<file path="src/rtl/lsu_uart_tx_pkg.sv">
// Shared definitions for the memory-mapped UART transmitter: register
// offsets, STATUS bit positions, serialiser states and the divider helper.
package lsu_uart_pkg;

    localparam logic [3:0] UART_TXDATA  = 4'h0;
    localparam logic [3:0] UART_STATUS  = 4'h4;
    localparam logic [3:0] UART_BAUDDIV = 4'h8;

    localparam int STAT_FULL  = 1;
    localparam int STAT_EMPTY = 2;
    localparam int STAT_BUSY  = 3;
    localparam int STAT_OVF   = 4;

    typedef enum logic [1:0] {IDLE, START, DATA, STOP} uart_state_e;

    // A divider of zero would stall the bit timer, so it runs at one clock per bit.
    function automatic logic [15:0] eff_div(input logic [15:0] div);
        return (div == 16'd0) ? 16'd1 : div;
    endfunction

endpackage

</file>
<file path="src/rtl/lsu_uart_tx_if.sv">
// Load/store bus between the core and the UART register window.
// Read data flows back combinationally for same-cycle writeback.
interface lsu_uart_tx_if;
    logic [31:0] i_lsu_addr;
    logic [31:0] i_st_data;
    logic        i_lsu_wren;
    logic [31:0] o_ld_data;

    modport master (
        output i_lsu_addr,
        output i_st_data,
        output i_lsu_wren,
        input  o_ld_data
    );

    modport slave (
        input  i_lsu_addr,
        input  i_st_data,
        input  i_lsu_wren,
        output o_ld_data
    );
endinterface

</file>
<file path="src/rtl/lsu_uart_tx_fifo.sv">
// Show-ahead TX FIFO. The head is always visible on o_rdata so the
// serialiser can load it in the same edge that it pops.
module uart_tx_fifo #(
    parameter int WIDTH = 8,
    parameter int DEPTH = 8
) (
    input  logic                       i_clk,
    input  logic                       i_reset,
    input  logic                       i_push,
    input  logic                       i_pop,
    input  logic [WIDTH-1:0]           i_wdata,
    output logic [WIDTH-1:0]           o_rdata,
    output logic                       o_full,
    output logic                       o_empty,
    output logic [$clog2(DEPTH):0]     o_count
);

    localparam int AW = $clog2(DEPTH);
    localparam int CW = AW + 1;

    logic [WIDTH-1:0] r_mem [DEPTH];
    logic [AW-1:0]    r_wrPtr;
    logic [AW-1:0]    r_rdPtr;
    logic [CW-1:0]    r_count;
    logic             w_doPush;
    logic             w_doPop;

    assign w_doPush = i_push && !o_full;
    assign w_doPop  = i_pop && !o_empty;

    assign o_full  = (r_count == CW'(DEPTH));
    assign o_empty = (r_count == '0);
    assign o_count = r_count;
    assign o_rdata = r_mem[r_rdPtr];

    // Storage array carries no reset; stale entries are never visible past the count.
    always_ff @(posedge i_clk) begin
        if (w_doPush) begin
            r_mem[r_wrPtr] <= i_wdata;
        end
    end

    // Pointers wrap naturally at the power-of-two depth; simultaneous push and pop keep the count.
    always_ff @(posedge i_clk) begin
        if (!i_reset) begin
            r_wrPtr <= '0;
            r_rdPtr <= '0;
            r_count <= '0;
        end else begin
            if (w_doPush) begin
                r_wrPtr <= r_wrPtr + 1'b1;
            end
            if (w_doPop) begin
                r_rdPtr <= r_rdPtr + 1'b1;
            end
            case ({w_doPush, w_doPop})
                2'b10:   r_count <= r_count + 1'b1;
                2'b01:   r_count <= r_count - 1'b1;
                default: r_count <= r_count;
            endcase
        end
    end

endmodule

</file>
<file path="src/rtl/lsu_uart_tx.sv">
// Memory-mapped 8N1 UART transmitter on the core's load/store path.
// Stores queue bytes without stalling; loads return status in the same cycle.
module lsu_uart_tx
    import lsu_uart_pkg::*;
#(
    parameter logic [31:0] BASE_ADDR   = 32'h1001_0000,
    parameter int          FIFO_DEPTH  = 8,
    parameter logic [15:0] DEFAULT_DIV = 16'd434
) (
    input  logic         i_clk,
    input  logic         i_reset,
    lsu_uart_tx_if.slave bus,
    output logic         o_uart_tx,
    output logic         o_irq_empty
);

    localparam int CW = $clog2(FIFO_DEPTH) + 1;

    logic            w_hit;
    logic            w_wrTx;
    logic            w_wrStatus;
    logic            w_wrBaud;
    logic            w_fifoPush;
    logic            w_ovfSet;
    logic            w_pop;
    logic            w_bitEnd;
    logic            w_busy;
    logic            w_full;
    logic            w_empty;
    logic [CW-1:0]   w_count;
    logic [7:0]      w_rdata;
    logic            w_unused;

    logic            r_ovf;
    logic [15:0]     r_baudDiv;
    uart_state_e     r_state;
    logic [15:0]     r_timer;
    logic [15:0]     r_divEff;
    logic [2:0]      r_bitIdx;
    logic [7:0]      r_shift;
    logic            r_tx;

    // Upper half of the store word has no destination in this register map.
    assign w_unused = ^bus.i_st_data[31:16];

    assign w_hit      = (bus.i_lsu_addr[31:4] == BASE_ADDR[31:4]);
    assign w_wrTx     = bus.i_lsu_wren && w_hit && (bus.i_lsu_addr[3:0] == UART_TXDATA);
    assign w_wrStatus = bus.i_lsu_wren && w_hit && (bus.i_lsu_addr[3:0] == UART_STATUS);
    assign w_wrBaud   = bus.i_lsu_wren && w_hit && (bus.i_lsu_addr[3:0] == UART_BAUDDIV);

    // Fullness is judged before any same-cycle pop, so a store to a full FIFO is always lost.
    assign w_fifoPush = w_wrTx && !w_full;
    assign w_ovfSet   = w_wrTx && w_full;

    assign w_bitEnd = (r_timer == 16'd0);
    assign w_busy   = (r_state != IDLE);
    assign w_pop    = !w_empty && ((r_state == IDLE) || ((r_state == STOP) && w_bitEnd));

    assign o_uart_tx   = r_tx;
    assign o_irq_empty = (w_count == '0) && !w_busy;

    uart_tx_fifo #(
        .WIDTH (8),
        .DEPTH (FIFO_DEPTH)
    ) u_fifo (
        .i_clk   (i_clk),
        .i_reset (i_reset),
        .i_push  (w_fifoPush),
        .i_pop   (w_pop),
        .i_wdata (bus.i_st_data[7:0]),
        .o_rdata (w_rdata),
        .o_full  (w_full),
        .o_empty (w_empty),
        .o_count (w_count)
    );

    // Software-visible registers: sticky overflow flag and the baud divider.
    always_ff @(posedge i_clk) begin
        if (!i_reset) begin
            r_ovf     <= 1'b0;
            r_baudDiv <= DEFAULT_DIV;
        end else begin
            if (w_ovfSet) begin
                r_ovf <= 1'b1;
            end else if (w_wrStatus && bus.i_st_data[STAT_OVF]) begin
                r_ovf <= 1'b0;
            end
            if (w_wrBaud) begin
                r_baudDiv <= bus.i_st_data[15:0];
            end
        end
    end

    // Serialiser: the divider is latched at each frame start so mid-frame writes wait a frame.
    always_ff @(posedge i_clk) begin
        if (!i_reset) begin
            r_state  <= IDLE;
            r_timer  <= 16'd0;
            r_divEff <= 16'd1;
            r_bitIdx <= 3'd0;
            r_shift  <= 8'd0;
            r_tx     <= 1'b1;
        end else if (w_pop) begin
            r_shift  <= w_rdata;
            r_divEff <= eff_div(r_baudDiv);
            r_timer  <= eff_div(r_baudDiv) - 16'd1;
            r_bitIdx <= 3'd0;
            r_tx     <= 1'b0;
            r_state  <= START;
        end else begin
            case (r_state)
                IDLE: begin
                    r_tx <= 1'b1;
                end
                START: begin
                    if (w_bitEnd) begin
                        r_tx    <= r_shift[0];
                        r_timer <= r_divEff - 16'd1;
                        r_state <= DATA;
                    end else begin
                        r_timer <= r_timer - 16'd1;
                    end
                end
                DATA: begin
                    if (w_bitEnd) begin
                        r_timer <= r_divEff - 16'd1;
                        if (r_bitIdx == 3'd7) begin
                            r_tx    <= 1'b1;
                            r_state <= STOP;
                        end else begin
                            r_tx     <= r_shift[1];
                            r_shift  <= {1'b0, r_shift[7:1]};
                            r_bitIdx <= r_bitIdx + 3'd1;
                        end
                    end else begin
                        r_timer <= r_timer - 16'd1;
                    end
                end
                STOP: begin
                    if (w_bitEnd) begin
                        r_tx    <= 1'b1;
                        r_state <= IDLE;
                    end else begin
                        r_timer <= r_timer - 16'd1;
                    end
                end
                default: begin
                    r_tx    <= 1'b1;
                    r_state <= IDLE;
                end
            endcase
        end
    end

    // Load data is decoded straight from the address for same-cycle writeback.
    always_comb begin
        bus.o_ld_data = 32'd0;
        if (w_hit) begin
            case (bus.i_lsu_addr[3:0])
                UART_STATUS:  bus.o_ld_data = {27'd0, r_ovf, w_busy, w_empty, w_full, 1'b0};
                UART_BAUDDIV: bus.o_ld_data = {16'd0, r_baudDiv};
                default:      bus.o_ld_data = 32'd0;
            endcase
        end
    end

endmodule

</file>
<file path="src/flat_wrapper.sv">
// flat-port wrapper written by rule: the top's interface ports become plain ports
module lsu_uart_tx_flat import lsu_uart_pkg::*;
#(
    parameter logic [31:0] BASE_ADDR   = 32'h1001_0000,
    parameter int          FIFO_DEPTH  = 8,
    parameter logic [15:0] DEFAULT_DIV = 16'd434
)
  (i_clk, i_reset, o_uart_tx, o_irq_empty, bus_i_lsu_addr, bus_i_st_data, bus_i_lsu_wren, bus_o_ld_data);
  lsu_uart_tx_if bus_i ();
  input  logic i_clk;
  input  logic i_reset;
  output logic o_uart_tx;
  output logic o_irq_empty;
  input wire logic [$bits(bus_i.i_lsu_addr)-1:0] bus_i_lsu_addr;
  input wire logic [$bits(bus_i.i_st_data)-1:0] bus_i_st_data;
  input wire logic [$bits(bus_i.i_lsu_wren)-1:0] bus_i_lsu_wren;
  output wire logic [$bits(bus_i.o_ld_data)-1:0] bus_o_ld_data;
  assign bus_i.i_lsu_addr = bus_i_lsu_addr;
  assign bus_i.i_st_data = bus_i_st_data;
  assign bus_i.i_lsu_wren = bus_i_lsu_wren;
  assign bus_o_ld_data = bus_i.o_ld_data;
  lsu_uart_tx #(.BASE_ADDR(BASE_ADDR), .FIFO_DEPTH(FIFO_DEPTH), .DEFAULT_DIV(DEFAULT_DIV)) u_core (.i_clk(i_clk), .i_reset(i_reset), .bus(bus_i), .o_uart_tx(o_uart_tx), .o_irq_empty(o_irq_empty));
endmodule
</file>
<file path="config.mk">
export PLATFORM = asap7
export DESIGN_NAME = lsu_uart_tx_flat
export DESIGN_NICKNAME = d
export VERILOG_FILES = /design/src/rtl/lsu_uart_tx_pkg.sv /design/src/rtl/lsu_uart_tx_if.sv /design/src/rtl/lsu_uart_tx_fifo.sv /design/src/rtl/lsu_uart_tx.sv /design/src/flat_wrapper.sv
export SDC_FILE = /design/constraint.sdc
export NUM_CORES = 1
export LEC_CHECK = 0
export BUFFER_PORTS_ARGS = -buffer_cell BUFx4_ASAP7_75t_R
export CORE_MARGIN = 1
export CORE_UTILIZATION = 55
export CORNER = BC
export CTS_BUF_LIST = BUFx8_ASAP7_75t_R
export CTS_CLUSTER_DIAMETER = 5
export DETAILED_ROUTE_END_ITERATION = 12
export PLACE_DENSITY = 0.82
export SYNTH_ARGS = -nofsm -noshare
export SYNTH_HDL_FRONTEND = slang
export SYNTH_SLANG_ARGS = --single-unit
</file>
<file path="constraint.sdc">
# times in ps, capacitances in fF
create_clock -name i_clk -period 330 [get_ports i_clk]
set_clock_uncertainty 20 [all_clocks]
set_input_delay 16.5 -clock i_clk [delete_from_list [all_inputs] [get_ports i_clk]]
set_output_delay 16.5 -clock i_clk [all_outputs]
set_load 0.5 [all_outputs]
</file>
==> results of run 1 <==
## what timing repair did
action                                  4_1_cts  5_1_grt
setup buffers                                 0        0
endpoints found under the setup margin        0        0
hold buffers                                 48        0
hold endpoints to repair                     95        0
## routing by layer
layer | vias up | routed length (um)
M3 | 559 | 1080
M7 | - | 0
M4 | 66 | 300
M2 | 4511 | 905
M6 | 0 | 0
M1 | 3338 | -
M5 | 0 | 56
## kinds of logic (layout without fill, tap and decap cells)
family / after synthesis / after routing / share of synthesized area, %
adder cells (fa/ha/maj): 1 / 1 / 0.173
XOR/XNOR: 39 / 39 / 5.31
AND/OR/NAND/NOR: 345 / 345 / 27.2
AO/OA/AOI/OAI: 237 / 237 / 22.3
buffers and inverters: 180 / 254 / 10.2
flip-flops: 140 / 140 / 34.7
other: 1 / 16 / 0.0371
## synth_stat cells (2+ instances only)
cell,n
AND4x1,18
XOR2x2,4
AO22x1,2
DFFHQNx1,140
OA211x2,80
AO32x1,3
INVx1,85
AOI211x1,3
OR4x1,21
XNOR2x2,35
OR3x1,28
OR2x2,12
OR5x1,6
BUFx6f,6
BUFx12f,5
AO21x1,27
BUFx3,4
AND5x1,8
AO221x1,5
NOR2x1,22
OA22x2,5
NAND3x1,9
OAI21x1,7
AND3x1,37
OA21x2,87
AOI21x1,15
BUFx2,79
NAND2x1,153
AND2x2,29
## metrics by stage
| stage | utilization (%) | total power [mW] | cells | setup WS, ps |
|---|---|---|---|---|
| floorplan | - | 2.00 | 958 | 36.9 |
| global placement | 58.5 | 2.11 | 1058 | 39.4 |
| detailed placement | 58.5 | 2.12 | 1058 | 37.5 |
| CTS | 63.4 | 2.71 | 1138 | 30.6 |
| global route | 63.4 | 2.79 | 1138 | 20.6 |
| finish | 63.4 | 2.71 | 1138 | 28.0 |
## path summary, 6_finish.rpt
check / from / to / slack (ps) / cells past startpoint
hold reg to reg: u_core.r_bitIdx[2] / u_core.r_bitIdx[2] / 20 / 1
setup reg to reg: u_core.u_fifo.o_count[2] / u_core.u_fifo.r_mem[1][3] / 28 / 8
hold / removal: bus_i_st_data[2] / u_core.u_fifo.r_mem[1][2] / 2 / 4
setup / recovery: u_core.u_fifo.o_count[2] / u_core.u_fifo.r_mem[1][3] / 28 / 8
## flip-flops by register name, indices dropped and copies added, names as in the netlist, named ones only
| name | cells |
|---|---|
| u_core.u_fifo.r_mem | 64 |
| u_core.r_state | 2 |
| u_core.r_shift | 8 |
| u_core.u_fifo.r_wrPtr | 3 |
| u_core.r_timer | 16 |
| u_core.r_bitIdx | 3 |
| u_core.u_fifo.r_rdPtr | 3 |
| u_core.u_fifo.o_count | 4 |
| u_core.r_ovf | 1 |
| u_core.r_baudDiv | 16 |
| u_core.o_uart_tx | 1 |
| u_core.r_divEff | 16 |
## area by class of cell
type	instances	area, um^2	share of cell area [%]
clock buffer	17	2.97	2.25
clock inverter	15	3.78	2.85
inverter	86	3.78	2.85
multi-input combinational	622	64.9	49.0
sequential	140	40.8	30.9
tap	106	3.09	2.34
tie	16	0.700	0.529
timing repair buffer	136	12.3	9.30
## worst max-delay path: cells and delay by family, from the launching register on
| family | cells | cell delay (ps) |
|---|---|---|
| flops | 1 | 53 |
| simple gates | 4 | 143 |
| compound gates | 2 | 37 |
| buf+inv | 2 | 37 |
## power breakdown
group / internal (mW) / switching, mW / leakage [nW] / total [mW]
Combinational: 0.628 / 0.553 / 65.7 / 1.18
Clock: 0.276 / 0.318 / 4.04 / 0.593
Sequential: 0.814 / 0.125 / 20.0 / 0.938
==> key figures, run 1 <==
Global route
  – Largest net degree at the start of global routing: 60
  – GR Layer Usage M4: 3.32%
  – Total track usage: 10.4%
  – GRT M2 Usage: 25.5%
  – Vias in the first global route: 7702
  – Busiest grt layer: M2
  – M3 usage: 19.3%
  – First-pass GRT wire length: 3750 um
  – Grt total ovfl: 0

Drt
  – Initial detailed-routing violation count: 211
  – Post-DRT Antenna Nets: 0
  – WL final: 2350 um
  – Vias/cell: 7.45
  – Drt pass-1 iters: 4
  – DR vias: 8474
  – DR WL/cell: 2.06 um
  – DRC: 0

Power
  – Max IR drop VDD: 8.37 mV
  – P_leak: 89.8 nW
  – Power Density: 20500 nW/um^2

Worst setup path
  – Crit-path slowest cell: OR3x1
  – Crit-path max FO: 16
  – Cell Chain, Critical Path: AND3x1 > AO211x2 > OR5x1 > BUFx3 > OR3x1 > NAND2x1 > OA21x2 > BUFx2
  – Crit start category: register
  – Largest stage delay, worst path: 59 ps
  – Setup crit end kind: register
  – CP Class: register to register
  – Crit path required time: 353 ps
  – Critical Path AT: 325 ps

Layout
  – Ratio of cells with drive above 1 in the final layout: 41.1%
  – Commonest non-fill, non-tap cell in the layout: NAND2x1
  – Finished Cell Area: 132 um^2
  – Commonest non-fill, non-tap cells in the layout: NAND2x1 (153), DFFHQNx1 (140), OA21x2 (87)
  – N_diodes: 0
  – Area Growth Syn to Fin: 12.3%
  – Fill count: 996
  – NumNets Final: 1087

Min path
  – Hold Crit Class: input port to register

STA
  – RSZ-0062 raised after global routing: no
  – Worst slew pin tran: 115 ps
  – Min Tclk post-route: 302 ps
  – WHS: 1.57 ps
  – Max Slew Vio Count: 0
  – Final hold vios: 0
  – Relative slew slack: 64.2%
  – Post-route setup TNS: 0 ps
  – Final Cycle Share: 91.5%
  – Endpoints failing setup: 0
  – F_max: 3310 MHz

Clock network
  – CTS tree: done
  – TritonCTS Buffers: 17
  – Clock Tree Buf Depth: 2
  – Later-pin clock latency in the skew report: 52 ps
  – Reg clk slew, reported paths: 17 ps
  – Post_cts resized: 0
  – Sink Count: 140
  – Htree depth: 4
  – CTS root buffer: BUFx8

Placed design
  – Placed cell areas: 122 um^2
  – Post-DP HPWL: 1580 um
  – Port-buffer cells: 68
  – RD Place Congestion: 0.571

Outcome
  – Status: complete, no violations

Floorplanning
  – Core Rows: 53
  – Die Y-Extent: 16.6 um
  – Starting Density: 56.5%
  – Top Ports: 101
  – Core area: 209 um^2
  – Die X: 16.6 um
  – Die area: 277 um^2

Synth
  – Sequential area share after synthesis: 34.7%
  – Synth area leaders: DFFHQNx1 (35%), NAND2x1 (11%), OA211x2 (7.9%)
  – Synth warnings: 1
  – Netlist area before placement: 118 um^2
  – Seq cells post-synth: 140
  – Mapped Cells: 943
  – Yosys top cell by area: DFFHQNx1
  – Synth async-reset ratio: 0%
  – Yosys cell types: 37
  – Ys flop type: DFFHQNx1
  – Synth top area share: 34.7%
  – Mean Syn Cell Area: 0.125 um^2

Run
  – Max-Cap Viols: 0
(Power assumes the default switching activity.)
==> run 2: changes to the inputs <==
REMOVE_ABC_BUFFERS = 1   (was default)
==> key figures, run 2 (synthesis results as in run 1) <==
Clock network
  – CTS tree: done
  – Htree depth: 4 (unchanged)
  – Clock Tree Buf Depth: 2 (unchanged)
  – Later-pin clock latency in the skew report: 50 ps (-2 ps)
  – Sink Count: 140 (unchanged)
  – Reg clk slew, reported paths: 15 ps (about the same)
  – Post_cts resized: 0 (unchanged)
  – Postcts setup bufs: 0 (unchanged)
  – CTS root buffer: BUFx8
  – TritonCTS Buffers: 17 (unchanged)

Layout
  – Fin util: 62.7% (-0.73 points)
  – Max reg flops: 64 (unchanged)
  – Commonest non-fill, non-tap cell in the layout: NAND2x1
  – Most flops, register: u_core.u_fifo.r_mem
  – Ratio of cells with drive above 1 in the final layout: 41.1% (+0.057 points)
  – N_diodes: 0 (unchanged)
  – Commonest non-fill, non-tap cells in the layout: NAND2x1 (153), DFFHQNx1 (140), OA21x2 (87)
  – Area Growth Syn to Fin: 11.0%
  – NumNets Final: 1089 (+0.18%)

Floorplanning
  – Core area: 209 um^2 (unchanged)
  – Die area: 277 um^2 (unchanged)
  – Starting Density: 56.5% (unchanged)
  – Die X: 16.6 um (unchanged)
  – Top Ports: 101 (unchanged)
  – Core Rows: 53 (unchanged)
  – Die Y-Extent: 16.6 um (unchanged)

Power
  – Max IR drop VDD: 8.40 mV (+0.36%)
  – P_leak: 89.5 nW (-0.34%)
  – Power Density: 20500 nW/um^2 (+0.13%)
  – Total power draw: 2.68 mW (-1.0%)

Min path
  – Hold Crit Class: input port to register
  – Hold depth: 4 (unchanged)
  – Worst Hold Launch: bus_i_st_data[3]
  – Hold worst-path end: u_core.u_fifo.r_mem[6][3]

Drt
  – WL M3: 1070 um (-1.3%)
  – Drt pass-1 iters: 4 (unchanged)
  – DR WL/cell: 1.96 um (-4.9%)
  – DR vias: 8387 (-1.0%)
  – WL final: 2230 um (-4.8%)
  – Post-DRT Antenna Nets: 0 (unchanged)
  – DRC: 0 (unchanged)
  – Wl on M2: 885 um (-2.2%)
  – Initial detailed-routing violation count: 224 (+6.2%)
  – M4 wire len: 235 um (-22%)
  – Vias/cell: 7.36 (-1.1%)

STA
  – Max Slew Vio Count: 0 (unchanged)
  – Min Tclk post-route: 303 ps (+1.19 ps)
  – Post-route worst setup slack: 26.8 ps (-1.19 ps)
  – Endpoints failing setup: 0 (unchanged)
  – F_max: 3300 MHz (-0.39%)
  – Relative slew slack: 56.6% (-7.6 points)
  – Worst slew pin tran: 139 ps (+24.2 ps)
  – Final Cycle Share: 91.9% (+0.36 points)
  – Post-route setup TNS: 0 ps (unchanged)
  – RSZ-0062 raised after global routing: no
  – Final hold vios: 0 (unchanged)

Global route
  – Vias in the first global route: 7461 (-3.1%)
  – First-pass GRT wire length: 3590 um (-4.2%)
  – Largest net degree at the start of global routing: 63 (+5.0%)
  – Total track usage: 9.75% (-0.63 points)
  – Grt total ovfl: 0 (unchanged)

Worst setup path
  – Crit start category: register
  – R2R Path End: u_core.u_fifo.r_mem[0][6]
  – FF-to-FF path depth: 7 (-1)
  – Crit path required time: 350 ps (-3 ps)
  – Worst reg2reg path startpoint: u_core.u_fifo.o_count[2]
  – Crit-path max FO: 16 (unchanged)
  – Setup crit end kind: register
  – Reg-to-reg slack, setup: 27 ps (about the same)
  – Critical Path AT: 323 ps (-2 ps)
  – CP Class: register to register

Placed design
  – Port-buffer cells: 68 (unchanged)
  – Post-DP HPWL: 1530 um (-3.2%)
  – RD Place Congestion: 0.569 (-0.30%)
  – Post-Place Setup Slack: 27.6 ps (-9.88 ps)

Outcome
  – Status: complete, no violations

Run
  – Max-Cap Viols: 0 (unchanged)
[run 2: changes by cell type in the layout (fill, tap and decap cells not counted), moves of 2 or more]
cell	delta
INVx6	+2
BUFx2	+2
CKINVDCx8	-2
CKINVDCx5p33	-3
CKINVDCx6p67	-2
INVx5	+2
[run 2: power breakdown]
part / switching, mW / leakage (nW) / total (mW) / internal [mW]
Clock: 0.287 / 3.82 / 0.564 / 0.277
Combinational: 0.549 / 65.6 / 1.18 / 0.631
Sequential: 0.126 / 20.0 / 0.940 / 0.814
[run 2: area by class of cell]
cell class | instances | area, um^2
clock inverter | 13 | 1.98
inverter | 86 | 3.78
tie | 16 | 0.700
sequential | 140 | 40.8
multi-input combinational | 622 | 64.9
fill | 1039 | 77.9
tap | 106 | 3.09
clock buffer | 18 | 3.15
timing repair buffer | 138 | 12.4
[run 2: routing by layer]
layer | share of wire [%] | vias up | global-route usage (%)
M1 | - | 3340 | -
M2 | 40 | 4519 | 23.5
M3 | 48 | 469 | 18.9
M4 | 11 | 57 | 3.38
M5 | 1.9 | 2 | 1.83
M6 | 0 | 0 | 0
M7 | 0 | - | 0
[run 2: worst max-delay path by stage]
stage                                   startpoint                   endpoint  slack, ps  cells past startpoint
after detailed placement  u_core.u_fifo.o_count[2]  u_core.u_fifo.r_mem[0][6]         28                      7
final                     u_core.u_fifo.o_count[2]  u_core.u_fifo.r_mem[0][6]         27                      7
after floorplan           u_core.u_fifo.o_count[2]   u_core.u_fifo.o_count[2]        -11                      9
after global placement    u_core.u_fifo.o_count[2]  u_core.u_fifo.r_mem[1][6]         30                      7
after global routing      u_core.u_fifo.o_count[2]  u_core.u_fifo.r_mem[0][6]         20                      7
after CTS                 u_core.u_fifo.o_count[2]  u_core.u_fifo.r_mem[0][6]         31                      7
[run 2: per-stage QoR]
stage	cells	area, um^2	hold slack (ps)
final	1139	131	1.63
after global routing	1139	131	0.882
after CTS	1138	131	0.133
after detailed placement	1058	122	20.2
after global placement	1058	122	20.0
after floorplan	864	110	-4.04
[run 2: repair_timing]
action | 4_1_cts | 5_1_grt
setup endpoints to repair | 0 | 0
endpoints found under the hold margin | 88 | 1
hold buffers | 49 | 1
[run 2: worst max-delay path, stage by stage (launching register included)]
cell	delay (ps)
DFFHQNx1	53
AND3x1	29
AO211x2	19
OR5x1	43
BUFx3	24
OR3x1	58
NAND2x1	20
OA21x2	18
==> run 3: changes to the inputs <==
CAP_MARGIN = 20   (was default)
RECOVER_POWER = 50   (was default)
==> key figures, run 3 (synthesis results as in run 1) <==
Outcome
  – Status: complete, no violations

STA
  – Endpoints failing setup: 0 (unchanged)
  – F_max: 3250 MHz (-1.5%)
  – Min Tclk post-route: 308 ps (+4.47 ps)
  – Final Cycle Share: 93.2% (+1.4 points)
  – Final hold vios: 0 (unchanged)
  – Relative slew slack: 57.0% (+0.33 points)
  – RSZ-0062 raised after global routing: no
  – Post-route worst setup slack: 22.3 ps (-4.47 ps)
  – Worst slew pin tran: 138 ps (-1.06 ps)
  – Max Slew Vio Count: 0 (unchanged)

Layout
  – Most flops, register: u_core.u_fifo.r_mem
  – NumNets Final: 1089 (unchanged)
  – Area Growth Syn to Fin: 10.7%
  – Commonest non-fill, non-tap cell in the layout: NAND2x1
  – Max reg flops: 64 (unchanged)
  – Fin util: 62.5% (-0.15 points)
  – N_diodes: 0 (unchanged)
  – Ratio of cells with drive above 1 in the final layout: 40.9% (-0.19 points)
  – Commonest non-fill, non-tap cells in the layout: NAND2x1 (153), DFFHQNx1 (140), OA21x2 (87)

Power
  – Clock group share of total power: 21.1% (about the same)
  – Power Density: 20500 nW/um^2 (about the same)
  – Max IR drop VDD: 8.37 mV (-0.42%)
  – Sw Share: 35.9% (+0.075 points)
  – P_leak: 89.1 nW (-0.45%)
  – Seq pwr share: 35.1% (about the same)
  – Net Sw Power: 961 uW (-0.12%)
  – Power share of the combinational group: 43.8% (-0.2 points)
  – Internal power: 1.71 mW (-0.44%)

Clock network
  – CTS tree: done
  – Post_cts resized: 0 (unchanged)
  – CTS root buffer: BUFx8
  – Reg clk slew, reported paths: 15 ps (about the same)
  – TritonCTS Buffers: 17 (unchanged)
  – Clock Tree Buf Depth: 2 (unchanged)
  – Cts hold-fix bufs: 49 (unchanged)
  – Sink Count: 140 (unchanged)
  – Postcts setup bufs: 0 (unchanged)
  – Htree depth: 4 (unchanged)
  – Later-pin clock latency in the skew report: 50 ps (about the same)

Floorplanning
  – Starting Density: 56.5% (unchanged)
  – Core area: 209 um^2 (unchanged)
  – Core Rows: 53 (unchanged)
  – Top Ports: 101 (unchanged)
  – Die Y-Extent: 16.6 um (unchanged)
  – Die area: 277 um^2 (unchanged)
  – Die X: 16.6 um (unchanged)

Worst setup path
  – Crit start category: register
  – Crit-path leading delay family: simple AND/OR/NAND/NOR gates
  – Setup crit end kind: register
  – Crit path required time: 350 ps (about the same)
  – Crit-path max FO: 16 (unchanged)
  – Cell Chain, Critical Path: AND3x1 > AO211x2 > OR5x1 > BUFx2 > OR3x1 > NAND2x1 > OA21x2
  – CP Class: register to register
  – Largest stage delay, worst path: 60 ps (about the same)
  – Critical Path AT: 328 ps (+5 ps)
  – Crit-path slowest cell: OR3x1
  – WP buf/inv: 1 (unchanged)

Global route
  – Total track usage: 9.75% (unchanged)
  – First-pass GRT wire length: 3590 um (unchanged)
  – Grt total ovfl: 0 (unchanged)
  – Vias in the first global route: 7461 (unchanged)
  – Largest net degree at the start of global routing: 63 (unchanged)

Placed design
  – Post-DP HPWL: 1530 um (unchanged)
  – RD Place Congestion: 0.569 (unchanged)
  – Port-buffer cells: 68 (unchanged)
  – Post-Place Setup Slack: 27.6 ps (unchanged)

Min path
  – Hold Crit Class: input port to register

Drt
  – WL final: 2240 um (+0.49%)
  – Initial detailed-routing violation count: 220 (-1.8%)
  – Vias/cell: 7.39 (+0.33%)
  – DR WL/cell: 1.97 um (+0.49%)
  – DRC: 0 (unchanged)
  – Drt pass-1 iters: 4 (unchanged)
  – Post-DRT Antenna Nets: 0 (unchanged)
  – DR vias: 8415 (+0.33%)

Run
  – Max-Cap Viols: 0 (unchanged)
-- run 3: cell count changes in the layout (fill, tap and decap cells not counted) --
cell,before,now
BUFx2,50,59
BUFx3,19,10
AND5x1,8,9
AND5x2,1,0
INVx1,85,86
INVx2,2,1
-- run 3: path summary, 6_finish.rpt --
path                                          startpoint                   endpoint  slack, ps  depth (start not counted)
worst max-delay path            u_core.u_fifo.o_count[2]  u_core.u_fifo.r_mem[0][6]         22                          7
worst min-delay path                    bus_i_st_data[3]  u_core.u_fifo.r_mem[6][3]          2                          4
worst min register to register        u_core.r_bitIdx[2]         u_core.r_bitIdx[2]         21                          1
worst max register to register  u_core.u_fifo.o_count[2]  u_core.u_fifo.r_mem[0][6]         22                          7
-- run 3: routing by layer --
layer  track usage (%)  share of wire (%)  wire length (um)
M4                3.38                 11               248
M2                23.5                 39               877
M7                   0                  0                 0
M6                   0                  0                 0
M5                1.83                1.9                42
M3                18.9                 48              1070
-- run 3: final cells by class --
class	instances	area, um^2
fill	1046	78.2
inverter	86	3.76
clock buffer	18	3.15
timing repair buffer	138	12.3
sequential	140	40.8
multi-input combinational	622	64.7
clock inverter	13	1.98
tie	16	0.700
tap	106	3.09
-- run 3: metrics by stage --
stage	setup TNS (ps)	total power, mW	std cells	hold slack [ps]	cell area (um^2)
5_1_grt	0	2.75	1139	0.882	130
3_3_place_gp	0	2.11	1058	20.0	122
4_1_cts	0	2.68	1138	0.133	131
6_report	0	2.68	1139	1.59	130
3_5_place_dp	0	2.12	1058	20.2	122
2_1_floorplan	-11.2	1.93	864	-4.04	110
-- run 3: power groups by stage --
stage	Combinational [mW]	Clock [mW]	Sequential (mW)
floorplan	0.953	0	0.982
global placement	1.15	0	0.961
detailed placement	1.16	0	0.962
CTS	1.17	0.566	0.940
global route	1.22	0.587	0.947
finish	1.17	0.564	0.939
-- run 3: worst min-delay path, stage by stage --
cell	delay (ps)
BUFx2	11
BUFx4	17
BUFx2	20
OA21x2	19
